**config.mk**
```make
export PLATFORM = asap7
export DESIGN_NAME = truth_table_sweep
export DESIGN_NICKNAME = d
export VERILOG_FILES = /design/src/rtl/truth_table_sweep.sv
export SDC_FILE = /design/constraint.sdc
export NUM_CORES = 1
export LEC_CHECK = 0
export ABC_AREA = 1
export CAP_MARGIN = 20
export CORE_MARGIN = 2.5
export CORE_UTILIZATION = 65
export CORNER = TC
export DETAILED_ROUTE_END_ITERATION = 8
export DONT_BUFFER_PORTS = 1
export GPL_TIMING_DRIVEN = 0
export PLACE_DENSITY = 0.93
export SLEW_MARGIN = 20
export SYNTH_ARGS = -nofsm -noshare
export SYNTH_HDL_FRONTEND = slang
export SYNTH_SLANG_ARGS = --single-unit
```
**constraint.sdc**
```tcl
# times in ps, capacitances in fF
create_clock -name clk -period 790 [get_ports clk]
set_input_delay 158 -clock clk [delete_from_list [all_inputs] [get_ports clk]]
set_output_delay 158 -clock clk [all_outputs]
set_load 5 [all_outputs]
```
**src/rtl/truth_table_sweep.sv**
```systemverilog
// rtl/truth_table_sweep.sv - exhaustive truth-table equivalence sweep; optional HALT_ON_FAIL_EN stops at first mismatch
module truth_table_sweep #(
  parameter int N = 4
) (
  input  logic              clk,
  input  logic              reset,
  input  logic              start,
  input  logic              use_ext,
  input  logic [2**N-1:0]   table_a,
  input  logic [2**N-1:0]   table_b,
  input  logic              ext_a,
  input  logic              ext_b,
  output logic [N-1:0]      vec,
  output logic              busy,
  output logic              done,
  output logic [N:0]        mismatch_count,
  output logic [N-1:0]      first_fail,
  output logic              fail_seen,
  output logic              equal
);

  typedef enum logic [1:0] {
    IDLE = 2'd0,
    RUN  = 2'd1,
    DONE = 2'd2
  } state_t;

  localparam logic [N-1:0] LAST_VEC = {N{1'b1}};

  state_t         state;
  state_t         state_nxt;
  logic           mode;
  logic           mode_nxt;
  logic [N-1:0]   vec_nxt;
  logic [N:0]     count_nxt;
  logic [N-1:0]   first_fail_nxt;
  logic           fail_seen_nxt;
  logic           a_bit;
  logic           b_bit;
  logic           diff;

  // Select the pair under comparison; tables are read live so edits during RUN apply at the next vector
  always_comb begin
    a_bit = mode ? ext_a : table_a[vec];
    b_bit = mode ? ext_b : table_b[vec];
    diff  = a_bit ^ b_bit;
  end

  // Next-state and datapath update: a start clears results, each RUN cycle scores one vector
  always_comb begin
    state_nxt      = state;
    mode_nxt       = mode;
    vec_nxt        = vec;
    count_nxt      = mismatch_count;
    first_fail_nxt = first_fail;
    fail_seen_nxt  = fail_seen;
    case (state)
      IDLE, DONE: begin
        if (start) begin
          state_nxt      = RUN;
          mode_nxt       = use_ext;
          vec_nxt        = '0;
          count_nxt      = '0;
          first_fail_nxt = '0;
          fail_seen_nxt  = 1'b0;
        end
      end
      RUN: begin
        if (diff) begin
          count_nxt = mismatch_count + (N+1)'(1);
          if (!fail_seen) begin
            first_fail_nxt = vec;
            fail_seen_nxt  = 1'b1;
          end
        end
`ifdef HALT_ON_FAIL_EN
        // Stop on the failing vector so vec and first_fail both point at it
        if (diff || vec == LAST_VEC) begin
          state_nxt = DONE;
        end else begin
          vec_nxt = vec + N'(1);
        end
`else
        // The final vector is held rather than wrapped so it stays visible in DONE
        if (vec == LAST_VEC) begin
          state_nxt = DONE;
        end else begin
          vec_nxt = vec + N'(1);
        end
`endif
      end
      default: begin
        state_nxt = IDLE;
      end
    endcase
  end

  // State and result registers; reset wins over any start in the same cycle
  always_ff @(posedge clk) begin
    if (reset) begin
      state          <= IDLE;
      mode           <= 1'b0;
      vec            <= '0;
      mismatch_count <= '0;
      first_fail     <= '0;
      fail_seen      <= 1'b0;
    end else begin
      state          <= state_nxt;
      mode           <= mode_nxt;
      vec            <= vec_nxt;
      mismatch_count <= count_nxt;
      first_fail     <= first_fail_nxt;
      fail_seen      <= fail_seen_nxt;
    end
  end

  assign busy  = (state == RUN);
  assign done  = (state == DONE);
  assign equal = done && (mismatch_count == '0);

endmodule

```
==> results of run 1 <==
==> tightest hold or removal path, stage by stage (launching register included) <==
cell and delay, ps:
DFFHQNx1 57, NOR2x1 13, OA21x2 23
==> how the worst min path moves through the flow <==
stage / start / slack (ps) / cells after the start / end
after CTS: fail_seen / 76 / 2 / fail_seen
after global routing: fail_seen / 79 / 2 / fail_seen
after global placement: fail_seen / 75 / 2 / fail_seen
final: fail_seen / 75 / 2 / fail_seen
after floorplan: fail_seen / 73 / 2 / fail_seen
after detailed placement: fail_seen / 76 / 2 / fail_seen
==> power by group <==
group | internal (W) | leakage (nW) | switching, W | total, W
logic | 0.00000952 | 16.7 | 0.0000173 | 0.0000268
clock network | 0.00000517 | 0.273 | 0.00000783 | 0.0000130
registers | 0.0000269 | 3.76 | 0.00000113 | 0.0000281
==> state kept, by name (all words and copies together) (netlist names) <==
name            cells
vec                 4
first_fail          4
mode                1
fail_seen           1
mismatch_count      5
state               2
==> cells in the mapped netlist <==
cell,instances,share of area (%)
OR2x2,1,0.40
OR4x1,1,0.47
OAI21x1,26,14
AND2x4,1,0.67
AO21x1,5,2.0
AO32x1,1,0.54
AND3x1,11,4.4
BUFx6f,4,2.7
AND5x1,1,0.54
BUFx4f,1,0.54
NAND3x1,4,3.0
BUFx3,1,0.40
INVx1,27,5.5
NOR2x1,17,6.9
OA211x2,2,1.1
BUFx12f,2,2.4
OA21x2,5,2.4
AND2x2,6,2.4
AOI211x1,1,0.81
NAND2x1,22,8.9
INVx2,2,0.54
BUFx2,2,0.67
AOI21x1,22,12
NOR2x2,1,0.67
INVx4,1,0.40
NOR3x1,1,0.74
DFFHQNx1,17,23
XOR2x2,3,2.2
==> cell families (layout without fill, tap and decap cells) <==
group / Yosys count / after routing / synth area share, %
buffers and inverters: 40 / 44 / 13.1
XOR/XNOR: 3 / 3 / 2.22
AO/OA/AOI/OAI: 62 / 62 / 32.7
flip-flops: 17 / 17 / 22.9
AND/OR/NAND/NOR: 66 / 66 / 29.1
==> metal layers <==
| layer | track usage (%) | share of wire (%) | up-vias |
|---|---|---|---|
| M1 | - | - | 619 |
| M2 | 8.90 | 30 | 772 |
| M3 | 9.98 | 44 | 85 |
| M4 | 2.99 | 11 | 51 |
| M5 | 3.88 | 15 | 0 |
| M6 | 0 | 0 | 0 |
| M7 | 0 | 0 | - |
==> final cells by class <==
class / instances / area (µm²) / area share, %
plain buffers: 10 / 1.46 / 6.31
clock buffers: 4 / 0.292 / 1.26
inverters: 30 / 1.39 / 5.99
multi-input cells: 131 / 13.9 / 59.9
flip-flops and latches: 17 / 4.96 / 21.5
well taps: 40 / 1.17 / 5.05
==> stage by stage <==
stage          setup WS [ps]  hold WS (ps)  power [W]  utilization [%]
6_report                 384          75.4  0.0000679             74.8
5_1_grt                  373          78.6  0.0000702             74.8
4_1_cts                  382          75.6  0.0000680             74.8
3_5_place_dp             411          75.9  0.0000561             73.8
3_3_place_gp             417          75.4  0.0000556             73.8
2_1_floorplan            431          73.4  0.0000539                -
==> flow_metrics.env, run 1 <==
export IMPL_clock_sinks=17
export IMPL_grt_overflow=0
export IMPL_die_area_um2=116
export IMPL_wl_um=479
export IMPL_relSlewSlack_pct=68.1
export IMPL_netlist_instances=188
export IMPL_ctsLongestPathBuffers=2
export IMPL_layout_min_cycle_time_ps=406
export IMPL_via_count=1527
export IMPL_htree_levels=1
export IMPL_dp_hpwl_um=426
export IMPL_crit_arrival_ps=248
export IMPL_wl_m3_um=210
export IMPL_die_y_um=10.8
export IMPL_area_delta_synth_final_pct=6.74
export IMPL_grt_use_total_pct=5.21
export IMPL_ir_drop_uv=1630
export IMPL_wl_per_cell_um=2.06
export IMPL_core_area_um2=30.9
export IMPL_critPathKind="reg -> out"
export IMPL_synth_seq_cells=17
export IMPL_hold_viol=0
export IMPL_first_pass_iters=2
export IMPL_path_cells="INVx1 > NOR2x1 > AND5x1"
export IMPL_power_density_nw_per_um2=2940
export IMPL_drv_slew=0
export IMPL_cp_max_fo=6
export IMPL_final_cells=232
export IMPL_yosysWarnings=1
export IMPL_rows=20
export IMPL_cp_depth=3
export IMPL_hold_buffers=0
export IMPL_wl_m4_um=51
export IMPL_clkTransAtPathRegs_ps=29
export IMPL_critPathTopFamily="simple AND/OR/NAND/NOR gates"
export IMPL_start_util_pct=70.0
export IMPL_drtIter0Drc=21
export IMPL_maxCapViolations=0
export IMPL_fin_area_um2=23.1
export IMPL_regToRegSetupSlack_ps=442
export IMPL_fin_skew_ps=3.07
export IMPL_worstSkewPairLatency_ps=44
export IMPL_leakage_nw=20.7
export IMPL_cts_resized_gates=0
export IMPL_final_common_cell="INVx1"
export IMPL_crit_start="state[0]"
export IMPL_worst_r2r_cell_count=11
export IMPL_portBuffers=0
export IMPL_outcome="complete, no violations"
export IMPL_timing_rr_end="first_fail[0]"
export IMPL_timing_critical_path_to="equal"
export IMPL_gp_congestion=0.472
export IMPL_rsz0062_at_grt="false"
export IMPL_syn_nets=226
export IMPL_synth_avg_cell_area_um2=0.115
export IMPL_mappedNetlistArea_um2=21.7
export IMPL_setup_viol=0
export IMPL_placed_cells=228
export IMPL_fmax_ghz=2.46
export IMPL_drive_gt1_share_pct=18.8
export IMPL_clock_root_buffer="BUFx2"
export IMPL_nFillCells=168
export IMPL_grt_pass1_vias=1534
export IMPL_die_x_um=10.8
export IMPL_numCtsBuffers=3
export IMPL_cts_post_setup_buffers_inserted=0
export IMPL_end_kind="output pin"
export IMPL_drc_errors=0
export IMPL_tns_ps=0
export IMPL_tightest_slew_ps=102
export IMPL_viasPerCell=6.58
export IMPL_finalCritPeriodShare_pct=51.4
export IMPL_diodes=0
export IMPL_cp_slowest_cell="AND5x1"
export IMPL_placed_area_um2=22.8
export IMPL_wl_m2_um=145
export IMPL_crit_buf_inv=1
export IMPL_synth_cell_types=28
export IMPL_mostFrequentLayoutCells="INVx1 (27), OAI21x1 (26), NAND2x1 (22), AOI21x1 (22)"
export IMPL_final_nets=231
export IMPL_cp_required_ps=632
export IMPL_startpoint_type="flip-flop"
export IMPL_r2r_start="vec[0]"
export IMPL_ant_nets=0
export IMPL_tritoncts="done"
export IMPL_min_path_type="reg -> reg"
export IMPL_ys_seq_area_share_pct=22.9
export IMPL_grt_first_pass_wirelength_um=750
export IMPL_cp_slowest_stage_delay_ps=68
export IMPL_grt_max_degree=11
export IMPL_num_io_pins=55
No activity file was read; power rests on OpenSTA's default activity.
==> run 2: changes to the inputs <==
--- a/config.mk
+++ b/config.mk
@@ -8,12 +8,12 @@
 export ABC_AREA = 1
 export CAP_MARGIN = 20
 export CORE_MARGIN = 2.5
-export CORE_UTILIZATION = 65
+export CORE_UTILIZATION = 63
 export CORNER = TC
 export DETAILED_ROUTE_END_ITERATION = 8
 export DONT_BUFFER_PORTS = 1
 export GPL_TIMING_DRIVEN = 0
-export PLACE_DENSITY = 0.93
+export PLACE_DENSITY = 0.9
 export SLEW_MARGIN = 20
 export SYNTH_ARGS = -nofsm -noshare
 export SYNTH_HDL_FRONTEND = slang
==> constraint.sdc (replaced) <==
# times in ps, capacitances in fF
create_clock -name clk -period 410 [get_ports clk]
set_input_delay 82 -clock clk [delete_from_list [all_inputs] [get_ports clk]]
set_output_delay 82 -clock clk [all_outputs]
set_load 5 [all_outputs]
==> run 2 against run 1 <==
Effect of this change: wire length shrank 0.84%; non-clock buffer count is the same; worst setup slack lost 330 ps; combinational power grew 93%; register-to-register slack lost 390 ps; global-route usage shrank 0.28 points; sequential power grew 93%; sequential share of layout area shrank 0.12 points; cell count is the same; clock skew grew 1.5 ps; via count grew 1.4%.
==> flow_metrics.env, run 2 (synthesis gave the netlist of run 1 again) <==
export IMPL_via_count=1549
export IMPL_hold_path_endpoint="mode"
export IMPL_htree_levels=1
export IMPL_min_delay_path_depth=1
export IMPL_layout_min_cycle_time_ps=355
export IMPL_swShare_pct=36.9
export IMPL_sequentialPowerShare_pct=38.8
export IMPL_p_clk_share_pct=24.1
export IMPL_reg_largest_list="mismatch_count: 5 flops, first_fail: 4 flops, vec: 4 flops"
export IMPL_tightest_slew_ps=103
export IMPL_fin_skew_ps=4.57
export IMPL_cp_max_fo=10
export IMPL_grt_max_degree=11
export IMPL_worst_r2r_cell_count=11
export IMPL_die_y_um=10.9
export IMPL_drv_slew=0
export IMPL_wl_m3_um=192
export IMPL_startpoint_type="flip-flop"
export IMPL_ir_drop_uv=3640
export IMPL_cp_slowest_cell="DFFHQNx1"
export IMPL_wl_m4_um=64
export IMPL_rsz0062_at_grt="false"
export IMPL_drive_gt1_share_pct=18.8
export IMPL_diodes=0
export IMPL_crit_buf_inv=2
export IMPL_mostFrequentLayoutCells="INVx1 (27), OAI21x1 (26), NAND2x1 (22), AOI21x1 (22)"
export IMPL_tritoncts="done"
export IMPL_grt_first_pass_wirelength_um=756
export IMPL_critPathTopFamily="compound AO/OA/AOI/OAI gates"
export IMPL_clock_sinks=17
export IMPL_grt_use_total_pct=4.93
export IMPL_area_delta_synth_final_pct=7.34
export IMPL_grt_overflow=0
export IMPL_regToRegSetupSlack_ps=55
export IMPL_num_io_pins=55
export IMPL_p_int_w=0.0000880
export IMPL_final_common_cell="INVx1"
export IMPL_fmax_ghz=2.82
export IMPL_cts_resized_gates=0
export IMPL_maxCapViolations=0
export IMPL_critPathKind="reg -> reg"
export IMPL_cts_post_setup_buffers_inserted=0
export IMPL_switchingPower_w=0.0000514
export IMPL_ctsLongestPathBuffers=2
export IMPL_wl_m2_um=135
export IMPL_numCtsBuffers=3
export IMPL_drc_errors=0
export IMPL_ant_nets=0
export IMPL_r2r_start="vec[0]"
export IMPL_die_area_um2=118
export IMPL_largest_reg_flops=5
export IMPL_worst_path_most_repeated_cell="OAI21x1"
export IMPL_power_density_nw_per_um2=6000
export IMPL_gp_congestion=0.470
export IMPL_final_util_pct=74.5
export IMPL_path_cells="INVx4 > BUFx12f > NOR2x1 > NOR2x1 > AOI211x1 > OAI21x1 > OAI21x1 > OAI21x1 > OAI21x1 > NOR2x1 > OA21x2"
export IMPL_outcome="complete, no violations"
export IMPL_crit_arrival_ps=397
export IMPL_hp_start="use_ext"
export IMPL_die_x_um=10.9
export IMPL_dp_hpwl_um=421
export IMPL_finalCritPeriodShare_pct=86.5
export IMPL_wl_per_cell_um=2.05
export IMPL_tns_ps=0
export IMPL_min_path_type="in -> reg"
export IMPL_first_pass_iters=2
export IMPL_timing_rr_end="mismatch_count[2]"
export IMPL_cp_slowest_stage_delay_ps=87
export IMPL_cp_required_ps=453
export IMPL_worstSkewPairLatency_ps=46
export IMPL_hold_buffers=0
export IMPL_clkTransAtPathRegs_ps=32
export IMPL_portBuffers=0
export IMPL_drtIter0Drc=14
export IMPL_core_area_um2=31.2
export IMPL_final_nets=231
export IMPL_relSlewSlack_pct=67.7
export IMPL_hold_viol=0
export IMPL_end_kind="flip-flop"
export IMPL_viasPerCell=6.68
export IMPL_grt_pass1_vias=1556
export IMPL_setup_viol=0
export IMPL_rows=20
export IMPL_start_util_pct=69.4
export IMPL_wl_um=475
export IMPL_comb_power_share_pct=37.1
export IMPL_top_register="mismatch_count"
export IMPL_clock_root_buffer="BUFx2"
export IMPL_nFillCells=168
export IMPL_leakage_nw=21.0
run 2: cell types whose count changed in the layout (fill, tap and decap cells not counted):
| cell | before | now |
|---|---|---|
| BUFx2 | 6 | 5 |
| BUFx10 | 0 | 1 |
run 2: how the worst max path moves through the flow:
stage / slack [ps] / cells past startpoint / start / to
global route: 39 / 11 / vec[0] / mismatch_count[2]
detailed placement: 62 / 11 / vec[0] / first_fail[2]
floorplan: 89 / 11 / vec[0] / first_fail[0]
CTS: 56 / 11 / vec[0] / mismatch_count[2]
finish: 55 / 11 / vec[0] / mismatch_count[2]
global placement: 68 / 11 / vec[0] / first_fail[3]
run 2: layout make-up:
type                       count  area (µm²)  area share, %
tap                           40        1.17           5.02
multi-input combinational    131        13.9           59.6
clock buffer                   4       0.423           1.82
sequential                    17        4.96           21.3
buffer                        10        1.46           6.27
inverter                      30        1.39           5.96
run 2: metrics by stage:
stage          cells  hold WS (ps)  cell area (µm²)  setup slack (ps)  power [W]
2_1_floorplan    188          73.4             21.7              88.9   0.000104
3_3_place_gp     228          75.6             22.8              67.8   0.000107
3_5_place_dp     228          75.8             22.8              61.7   0.000108
4_1_cts          232          48.5             23.2              56.0   0.000140
5_1_grt          232          46.9             23.2              39.4   0.000144
6_report         232          49.0             23.2              55.4   0.000139
run 2: power by group through the flow:
stage / registers [W] / clock network, W / logic (W)
floorplan: 0.0000561 / 0 / 0.0000478
global placement: 0.0000562 / 0 / 0.0000510
detailed placement: 0.0000562 / 0 / 0.0000519
CTS: 0.0000541 / 0.0000339 / 0.0000520
global route: 0.0000542 / 0.0000352 / 0.0000545
finish: 0.0000541 / 0.0000336 / 0.0000518
run 2: per-layer routing:
layer,GRT usage (%),part of all wire (%),up-vias
M2,7.92,28,788
M6,0,0,0
M1,-,-,619
M5,4.83,17,0
M3,8.57,40,103
M7,0,0,-
M4,3.39,13,39
